--- config.mk ---
export PLATFORM = ihp-sg13g2
export DESIGN_NAME = nibble_serial_adder_ctrl
export DESIGN_NICKNAME = d
export VERILOG_FILES = /design/src/rtl/nibble_serial_adder_ctrl.sv
export SDC_FILE = /design/constraint.sdc
export NUM_CORES = 1
export LEC_CHECK = 0
export BUFFER_PORTS_ARGS = -buffer_cell sg13g2_buf_4
export CAP_MARGIN = 20
export CORE_MARGIN = 20
export CORE_UTILIZATION = 45
export CTS_CLUSTER_SIZE = 7
export DETAILED_ROUTE_END_ITERATION = 8
export PLACE_DENSITY_LB_ADDON = 0.3
export SLEW_MARGIN = 20
export SYNTH_ARGS = -nofsm -noshare
export SYNTH_HDL_FRONTEND = slang
export SYNTH_SLANG_ARGS = --single-unit
--- constraint.sdc ---
create_clock -name CLK -period 1.44 [get_ports CLK]
set_clock_uncertainty 0.05 [all_clocks]
set_input_delay 0.288 -clock CLK [delete_from_list [all_inputs] [get_ports CLK]]
set_output_delay 0.288 -clock CLK [all_outputs]
set_load 0.03 [all_outputs]
--- src/rtl/nibble_serial_adder_ctrl.sv ---
// Digit-serial unsigned adder: one 4-bit ripple stage reused over NIBBLES cycles, LSD first.
// Define NSA_OVERFLOW_FLAG_EN to add the registered signed-overflow output OVF.
module nibble_serial_adder_ctrl #(
    parameter int unsigned NIBBLES = 4
) (
    input  logic                   CLK,
    input  logic                   RST,
    input  logic                   START,
    input  logic [4*NIBBLES-1:0]   A,
    input  logic [4*NIBBLES-1:0]   B,
    input  logic                   C_in,
    output logic [4*NIBBLES-1:0]   SUM,
    output logic                   C_out,
    output logic                   BUSY,
    output logic                   DONE
`ifdef NSA_OVERFLOW_FLAG_EN
    ,
    output logic                   OVF
`endif
);

    localparam int unsigned W    = 4 * NIBBLES;
    localparam int unsigned IdxW = $clog2(NIBBLES);
    localparam logic [IdxW-1:0] LastIdx = IdxW'(NIBBLES - 1);

    typedef enum logic [1:0] {
        StIdle,
        StRun,
        StFin
    } state_e;

    state_e          state_q;
    logic [W-1:0]    a_q;
    logic [W-1:0]    b_q;
    logic [W-1:0]    sum_q;
    logic [IdxW-1:0] idx_q;
    logic            carry_q;
    logic            cout_q;
    logic            busy_q;
    logic            done_q;

    logic [3:0]      a_dig;
    logic [3:0]      b_dig;
    logic [3:0]      low_sum;
    logic [1:0]      top_sum;
    logic [3:0]      dig_sum;
    logic            dig_carry;

    // Split the digit add at bit 3 so the carry into the MSB is visible for overflow.
    always_comb begin
        a_dig     = a_q[{idx_q, 2'b00} +: 4];
        b_dig     = b_q[{idx_q, 2'b00} +: 4];
        low_sum   = {1'b0, a_dig[2:0]} + {1'b0, b_dig[2:0]} + {3'b000, carry_q};
        top_sum   = {1'b0, a_dig[3]} + {1'b0, b_dig[3]} + {1'b0, low_sum[3]};
        dig_sum   = {top_sum[0], low_sum[2:0]};
        dig_carry = top_sum[1];
    end

`ifdef NSA_OVERFLOW_FLAG_EN
    logic ovf_q;
    logic dig_ovf;

    always_comb begin
        dig_ovf = low_sum[3] ^ top_sum[1];
    end

    always_ff @(posedge CLK or posedge RST) begin
        if (RST) begin
            ovf_q <= 1'b0;
        end else if (state_q == StIdle && START) begin
            ovf_q <= 1'b0;
        end else if (state_q == StRun && idx_q == LastIdx) begin
            ovf_q <= dig_ovf;
        end
    end

    assign OVF = ovf_q;
`endif

    always_ff @(posedge CLK or posedge RST) begin
        if (RST) begin
            state_q <= StIdle;
            a_q     <= '0;
            b_q     <= '0;
            sum_q   <= '0;
            idx_q   <= '0;
            carry_q <= 1'b0;
            cout_q  <= 1'b0;
            busy_q  <= 1'b0;
            done_q  <= 1'b0;
        end else begin
            // Status flags trail the state by one edge so DONE lands after FIN.
            busy_q <= (state_q != StIdle);
            done_q <= (state_q == StFin);
            unique case (state_q)
                StIdle: begin
                    if (START) begin
                        a_q     <= A;
                        b_q     <= B;
                        carry_q <= C_in;
                        sum_q   <= '0;
                        cout_q  <= 1'b0;
                        idx_q   <= '0;
                        state_q <= StRun;
                    end
                end
                StRun: begin
                    sum_q[{idx_q, 2'b00} +: 4] <= dig_sum;
                    carry_q                    <= dig_carry;
                    if (idx_q == LastIdx) begin
                        cout_q  <= dig_carry;
                        idx_q   <= '0;
                        state_q <= StFin;
                    end else begin
                        idx_q <= idx_q + 1'b1;
                    end
                end
                StFin: begin
                    state_q <= StIdle;
                end
                default: begin
                    state_q <= StIdle;
                end
            endcase
        end
    end

    assign SUM   = sum_q;
    assign C_out = cout_q;
    assign BUSY  = busy_q;
    assign DONE  = done_q;

endmodule

==> run metrics, run 1 <==
status finished clean; Root Driver buf_4; hold_buf cts 0; most frequent cells in the layout 64 x buf_4, 54 x dfrbpq_1, 33 x mux2_1; Seq cells post-synth 56; synthesized instance count 187; grt Metal2 use 13.83%; crit path DAT 1.44 ns; Max FO, Critical Path 4; CTS tree done; Final Non-Filler Cells 268; Compound-Gate Fraction of Synth Area 5.998%; Seq/Total Area, Yosys 60.48%; Simple-Gate Fraction of Synth Area 6.840%; # Taps 0; multiplexer share of the synthesized area 19.92%; effective utilization at floorplan 48.08%; Final nets 306; Crit. End Element register; Clock H-tree levels 3; Die Wd 140.4 um; Placed Cells 258; Detail Route Antenna Nets 0; Slew headroom 89.69%; global-route usage over all layers 5.621%; TritonRoute pass-1 iters 4; fraction of synthesized cell area in xor and xnor cells 2.560%; Primary FF master, synth dfrbpq_1; pin count of the biggest net entering global routing 9; DRT Wirelength 7.500 mm; Yosys cell types 22; Syn. warnings 1; per-cell routed wire length 27.99 um; I/O Pins 55; clk sinks 56; clk slew on worst S/H paths 0.05 ns; DR vias/cell 6.160; number of I/O port buffers 54; crit path launch type register; Metal4 GRT Util 0%; critical setup path kind reg2reg; Cell Rows 25; layout cell share with drive strength beyond 1 28.36%; DRT iter0 DRCs 66; GR peak layer Metal2; DRC errors left 0; die height 140.4 um; Crit path required time 1.49 ns; FMAX 0.7214 GHz; initial antenna violation count 0; gr ovfl total 0; final setup fails 0; commonest non-fill, non-tap cell in the layout buf_4; gp weighted congestion 0.5240; routed vias 1651; vias in the first global route 1800; Diodes inserted 0; max-fanout violation count 0; period utilisation layout 96.26%; Clock Path Buffers 2; synthesized net count 223; final hold vios 0; unrepaired setup endpoints after global routing yes; Synth Cell Area 0.004536 mm2; Final Max Slew Viols 0; die area 0.01971 mm2; HP Class in2reg; Syn Area/Cell 24.26 um2; total of max-cap violations 0; first-pass GRT wire length 12.00 mm; minimum clock period 1.386 ns; core area 0.009435 mm2; HPWL after DPL 6.120 mm; worst-skew pair later-pin latency 0.24 ns; largest family of logic cells by synthesized area multiplexers; total CTS buffers 9; area delta synth->final 22.44%; Worst-Margin Slew 0.2586 ns; Metal3 usage 9.203%
## logic make-up after synthesis
group,after synthesis
AO/OA/AOI/OAI,28
XOR/XNOR,8
buffers and inverters,18
multiplexers,41
flip-flops,56
AND/OR/NAND/NOR,36
## registers in the layout, summed over array words and instances, names as in the netlist
register / flops
b_q: 16
idx_q: 2
BUSY: 1
SUM: 16
DONE: 1
a_q: 16
carry_q: 1
state_q: 2
C_out: 1
## path summary, 6_finish.rpt
check                                      from                   to  slack, ns  cells after the start
min                                       A[15]  a_q[15]$_DFFE_PP0P_       0.19                      2
max in group asynchronous                   RST   a_q[6]$_DFFE_PP0P_       0.69                      4
max                        idx_q[1]$_DFFE_PP0P_  carry_q$_DFFE_PP0P_       0.05                      7
min reg2reg                  SUM[9]$_DFFE_PP0P_   SUM[9]$_DFFE_PP0P_       0.25                      2
min in group asynchronous                   RST  b_q[14]$_DFFE_PP0P_       0.27                      2
max reg2reg                idx_q[1]$_DFFE_PP0P_  carry_q$_DFFE_PP0P_       0.05                      7
## critical path, cell delays in order, from the launching register on
cell	delay (ns)
dfrbpq_2	0.23
mux4_1	0.26
o21ai_1	0.13
a21o_1	0.16
o21ai_1	0.08
buf_2	0.10
o21ai_1	0.14
a221oi_1	0.11
## layout make-up
type,count,area (um2)
inverters,6,34.47
clock buffers,9,130.6
multi-input cells,113,1602
repair buffers,84,1040
flip-flops and latches,56,2747
fillers,491,3881
## cells in the mapped netlist, drive strengths merged (2+ instances only)
master  number  area, um2
buf         12      157.9
a21oi        2      18.14
nand2        6      43.55
or2          2      18.14
nor2         5      36.29
xor2         2      29.03
xnor2        6      87.09
dfrbpq      56       2743
a22oi        3      32.55
a21o         2      25.40
nor2b        2      18.14
nand3       18      163.3
o21ai       20      181.4
inv          6      32.66
mux2        33      598.8
mux4         8      304.8
## per-stage QoR
stage / setup WS (ns) / utilization, % / setup TNS (ns) / instance area, um2 / hold WS (ns)
global route: -0.03904 / 58.87 / -0.1634 / 5554 / 0.1577
detailed placement: -0.06081 / 57.31 / -0.3564 / 5407 / 0.2367
finish: 0.05380 / 58.87 / 0 / 5554 / 0.1859
global placement: -0.02967 / 57.31 / -0.09683 / 5407 / 0.2300
floorplan: 0.09217 / - / 0 / 4538 / 0.2362
CTS: 0.005353 / 58.71 / 0 / 5539 / 0.1764
## repair_timing
| action | CTS | global route |
|---|---|---|
| gates resized for setup | 1 | 3 |
| gates cloned | 0 | 0 |
| setup buffers | 0 | 1 |
| setup endpoints to repair | 10 | 10 |
| pin swaps | 0 | 7 |
## routing by layer
| layer | vias to the layer above | routed length (um) |
|---|---|---|
| Metal1 | 884 | - |
| Metal2 | 736 | 3888 |
| Metal3 | 31 | 3509 |
| Metal4 | 0 | 102 |
| Metal5 | - | 0 |
Power of run 1 is left out: the tool's default activity adds up to more than one toggle a clock period on the data nets, which glitch-free logic cannot reach.
==> run 2: changes to the inputs <==
--- a/config.mk
+++ b/config.mk
@@ -9,6 +9,7 @@
 export CAP_MARGIN = 20
 export CORE_MARGIN = 20
 export CORE_UTILIZATION = 45
+export CTS_BUF_LIST = sg13g2_buf_16
 export CTS_CLUSTER_SIZE = 7
 export DETAILED_ROUTE_END_ITERATION = 8
 export PLACE_DENSITY_LB_ADDON = 0.3
==> run 2 against run 1 <==
Effect of this change: sequential cell count did not move; die area did not move; via count fell by 1.0%; global-route usage barely moved.
==> run metrics, run 2 (same netlist as run 1, synthesis figures left out) <==
PwrDens 1262 mW/mm2; Final nets 306; effective utilization at floorplan 48.08%; Max FO, Critical Path 4; unrepaired setup endpoints after global routing yes; Cell Rows 25; die height 140.4 um; DRT iter0 DRCs 69; Placed Instance Area 0.005407 mm2; Detail Route Antenna Nets 0; TritonRoute pass-1 iters 4; layout cell share with drive strength beyond 1 28.73%; first-pass GRT wire length 12.05 mm; per-cell routed wire length 28.24 um; Pleak 274.5 nW; FMAX 0.7260 GHz; total of max-cap violations 0; status finished clean; Setup WS post-layout 0.06267 ns; CTS tree done; DR vias/cell 6.097; Slew headroom 90.14%; clk sinks 56; vias in the first global route 1800; Peak VDD IR 0.01115 V; Metal4 GRT Util 0%; Root Driver buf_16; gp weighted congestion 0.5240; HP Class reg2reg; Total Power 7.361 mW; most frequent cells in the layout 55 x buf_4, 54 x dfrbpq_1, 33 x mux2_1; Crit path required time 1.42 ns; Die Wd 140.4 um; grt Metal2 use 13.74%; crit path launch type register; Metal3 usage 9.257%; worst-skew pair later-pin latency 0.16 ns; GR peak layer Metal2; area delta synth->final 28.60%; Final Non-Filler Cells 268; number of I/O port buffers 54; Diodes inserted 0; Setup crit start idx_q[1]$_DFFE_PP0P_; commonest non-fill, non-tap cell in the layout buf_4; core area 0.009435 mm2; critical hold path startpoint SUM[13]$_DFFE_PP0P_; FF/Latch Area 0.002747 mm2; max-fanout violation count 0; final-layout fill cell count 464; Worst-Margin Slew 0.2472 ns; routed vias 1634; hold_buf cts 0; Crit. End Element register; pre-CTS setup slack -0.06081 ns; DRC errors left 0; post-layout util 61.83%; gr ovfl total 0; crit path DAT 1.36 ns; Placed Cells 258; final instance area 0.005833 mm2; HPWL after DPL 6.120 mm; # Taps 0; Final Max Slew Viols 0; die area 0.01971 mm2; critical setup path kind reg2reg; clk slew on worst S/H paths 0.02 ns; total CTS buffers 9; Critical R2R Launch idx_q[1]$_DFFE_PP0P_; final setup fails 0; DRT Wirelength 7.569 mm; pin count of the biggest net entering global routing 9; global-route usage over all layers 5.615%; Multi-input gate area 0.001602 mm2; Clock H-tree levels 3; initial antenna violation count 0; I/O Pins 55; Clock Path Buffers 2; minimum clock period 1.377 ns; period utilisation layout 95.65%; final hold vios 0
==> run 2: cell count changes in the layout (fill, tap and decap cells not counted) <==
cell    delta
buf_1      -1
buf_4      -9
buf_2      +1
buf_16     +9
==> run 2: worst max-delay path, stage by stage, from the launching register on <==
cell and delay, ns:
dfrbpq_2 0.22, mux4_1 0.26, o21ai_1 0.12, a21o_1 0.16, o21ai_1 0.08, buf_2 0.10
xnor2_1 0.15, o21ai_1 0.11
==> run 2: cell type report <==
class | instances | share of cell area (%)
Inverter | 6 | 0.5910
Multi-Input combinational cell | 113 | 27.47
Timing Repair Buffer | 84 | 17.85
Sequential cell | 56 | 47.09
Clock buffer | 9 | 6.998
==> run 2: per-stage QoR <==
stage               hold slack (ns)  TNS (ns)
CTS                          0.2430         0
global placement             0.2300  -0.09683
floorplan                    0.2362         0
detailed placement           0.2367   -0.3564
global route                 0.2523  -0.08874
finish                       0.2440         0
==> run 2: worst paths after layout <==
kind / endpoint / slack [ns] / cells past startpoint
setup / recovery: SUM[11]$_DFFE_PP0P_ / 0.06 / 7
hold / removal: SUM[13]$_DFFE_PP0P_ / 0.24 / 2
setup reg to reg: SUM[11]$_DFFE_PP0P_ / 0.06 / 7
hold reg to reg: SUM[13]$_DFFE_PP0P_ / 0.24 / 2
max in group asynchronous: b_q[12]$_DFFE_PP0P_ / 0.61 / 4
min in group asynchronous: b_q[1]$_DFFE_PP0P_ / 0.35 / 2
==> run 2: power by group <==
group / switching, mW / internal (mW) / total [mW]
registers: 0.279 / 3.15 / 3.43
clock network: 0.406 / 0.907 / 1.31
logic: 1.30 / 1.32 / 2.62
==> run 2: timing repair <==
action / in CTS / in global routing
setup buffers: 0 / 1
endpoints found under the setup margin: 9 / 9
pin swaps: 0 / 5
gates resized for setup: 1 / 4
endpoints found under the hold margin: 0 / 0
==> run 2: metal layers <==
| layer | part of all wire [%] | vias to the layer above | routed length (um) |
|---|---|---|---|
| Metal2 | 52 | 731 | 3969 |
| Metal5 | 0.48 | - | 36 |
| Metal3 | 46 | 14 | 3516 |
| Metal1 | - | 887 | - |
| Metal4 | 0.62 | 2 | 47 |
Power figures use the tool's default switching activity.
==> run 3: changes to the inputs <==
--- a/config.mk
+++ b/config.mk
@@ -5,6 +5,7 @@
 export SDC_FILE = /design/constraint.sdc
 export NUM_CORES = 1
 export LEC_CHECK = 0
+export ABC_AREA = 1
 export BUFFER_PORTS_ARGS = -buffer_cell sg13g2_buf_4
 export CAP_MARGIN = 20
 export CORE_MARGIN = 20
==> run 3 against run 2 <==
Effect of this change: the flow now finishes with violations (setup timing); critical path type unchanged; largest cell class unchanged; routed wire length grew 15%; clock-buffer cell count stayed put; register-to-register slack worse by 0.12 ns; worst setup slack worse by 0.12 ns; critical path depth rose by 9; cell area increased by 8.6%; non-clock buffer count rose by 18; cell count is 41% higher; sequential cell count stayed put; synthesized area increased by 6.6%; utilization increased by 0.66 points; sequential share of layout area shrank 3.7 points.
==> run metrics, run 3 <==
status finished, violations left; failing checks setup timing; worst-skew pair later-pin latency 0.16 ns; synthesized instance count 273; most frequent cells after synthesis 56 x dfrbpq_1, 45 x nand2_1, 35 x nor2_1; DRC errors left 0; Setup crit start idx_q[1]$_DFFE_PP0P_; DRT Wirelength 8.688 mm; commonest non-fill, non-tap cell in the layout buf_4; synthesized net count 309; Hold WS 0.2270 ns; Setup WS post-layout -0.05775 ns; Syn Area/Cell 17.72 um2; HPWL after DPL 6.912 mm; fraction of synthesized cell area in xor and xnor cells 0.9003%; Final Max Slew Viols 0; post-layout util 62.49%; vias in the first global route 2222; main area contributors after synthesis dfrbpq_1 57%, mux2_1 11%, nand2_1 6.8%; initial antenna violation count 0; Metal4 WL 171 um; area delta synth->final 31.02%; Clock H-tree levels 3; # Taps 0; clk slew on worst S/H paths 0.02 ns; Max FO, Critical Path 5; Slew headroom 89.33%; Die Wd 143.7 um; multiplexer share of the synthesized area 10.50%; Primary FF master, synth dfrbpq_1; Placed Cells 363; DR vias/cell 5.658; total of max-cap violations 0; I/O Pins 55; effective utilization at floorplan 47.69%; TritonRoute pass-1 iters 4; Syn. warnings 1; Seq/Total Area, Yosys 56.72%; core area 0.01014 mm2; Synth Cell Area 0.004837 mm2; Final nets 415; Hold Path Depth 1; most frequent cells in the layout 56 x buf_4, 54 x dfrbpq_1, 42 x nand2_1; largest family of logic cells by synthesized area simple AND/OR/NAND/NOR gates; pin count of the biggest net entering global routing 9; critical hold path startpoint state_q[0]$_DFFE_PP0P_; Crit. End Element register; gr ovfl total 0; top-count cell post-synth dfrbpq_1; routed vias 2133; max-fanout violation count 0; CTS tree done; Largest stage delay, worst path 0.21 ns; die height 143.7 um; first-pass GRT wire length 13.51 mm; Cell Rows 26; FMAX 0.6677 GHz; Metal3 WL 4.019 mm; Final Non-Filler Cells 377; Worst-Margin Slew 0.2676 ns; die area 0.02064 mm2; most used cell, CP nand2_2; crit path launch type register; Simple-Gate Fraction of Synth Area 19.39%; minimum clock period 1.498 ns; Compound-Gate Fraction of Synth Area 7.086%; number of I/O port buffers 54; Diodes inserted 0; final hold vios 0; hold_buf cts 0; crit path DAT 1.49 ns; Slowest-stage cell, CP dfrbpq_2; HP Class reg2reg; DRT iter0 DRCs 104; final setup fails 7; Clock Path Buffers 2; total CTS buffers 9; Yosys cell types 24; Root Driver buf_16; Metal2 wire length 4.498 mm; unrepaired setup endpoints after global routing yes; R2R depth 16; pre-CTS setup slack -0.1055 ns; Seq cells post-synth 56; area leader, netlist dfrbpq_1; global-route usage over all layers 5.982%; Detail Route Antenna Nets 0; period utilisation layout 104.0%; clk sinks 56; area share of the largest cell type after synthesis 56.72%; layout cell share with drive strength beyond 1 26.53%; Crit path required time 1.43 ns; Critical Path, Cell by Cell nor2_2, buf_2, inv_2, nor2b_2, nor2_2, nand2b_2, xor2_1, inv_1, nand2_2, nand2_2, nand2_2, nand2_2, nand2_2, nand3_1, nand3_1, nand2_1; gp weighted congestion 0.5089; critical setup path kind reg2reg; Critical R2R Launch idx_q[1]$_DFFE_PP0P_; per-cell routed wire length 23.05 um
## run 3: cell types whose count changed in the layout (fill, tap and decap cells not counted), moves of 7 or more
cell / previous run / this run
a21oi_1: 2 / 9
buf_1: 19 / 37
inv_1: 5 / 22
mux4_1: 8 / 0
nand2_1: 6 / 42
nand2_2: 0 / 8
nand3_1: 18 / 7
nor2_1: 5 / 33
## run 3: area by class of cell
type                    count  area (um2)
repair buffers            102        1163
flip-flops and latches     56        2747
multi-input cells         184        1863
inverters                  26       156.0
clock buffers               9       408.2
fillers                   517        3805
## run 3: metal layers
| metal | vias up | share of wire (%) | global-route usage (%) |
|---|---|---|---|
| Metal5 | - | 0 | 0 |
| Metal4 | 0 | 2.0 | 0 |
| Metal3 | 33 | 46 | 9.779 |
| Metal2 | 958 | 52 | 14.70 |
| Metal1 | 1142 | - | - |
## run 3: worst max-delay path, delay by kind of cell, from the launching register on
family / cells / cell delay [ns]
buffers and inverters: 3 / 0.21
XOR/XNOR: 1 / 0.14
AND/OR/NAND/NOR: 12 / 0.75
flip-flops: 1 / 0.21
## run 3: per-stage QoR
stage	TNS [ns]	area, um2
global placement	-0.4726	5857
global route	-1.459	6338
finish	-0.2699	6338
floorplan	0	4839
CTS	-0.1731	6309
detailed placement	-0.5843	5857
## run 3: path summary, 6_finish.rpt
kind / end / slack (ns)
min in group asynchronous: SUM[1]$_DFFE_PP0P_ / 0.31
hold / removal: DONE$_DFF_PP0_ / 0.23
setup reg to reg: SUM[3]$_DFFE_PP0P_ / -0.06
setup / recovery: SUM[3]$_DFFE_PP0P_ / -0.06
max in group asynchronous: SUM[12]$_DFFE_PP0P_ / 0.61
hold reg to reg: DONE$_DFF_PP0_ / 0.23
## run 3: timing repair
action                     in CTS  in global routing
gates resized for setup         3                  8
pin swaps                       8                  2
setup buffers                   5                  1
setup endpoints to repair      10                 14
## run 3: cells by family (layout without fill, tap and decap cells)
kind of cell	Yosys count	after routing
XOR/XNOR	3	3
multiplexers	28	28
AO/OA/AOI/OAI	37	37
AND/OR/NAND/NOR	116	116
buffers and inverters	33	137
flip-flops	56	56
Power of run 3 is left out for the same reason.
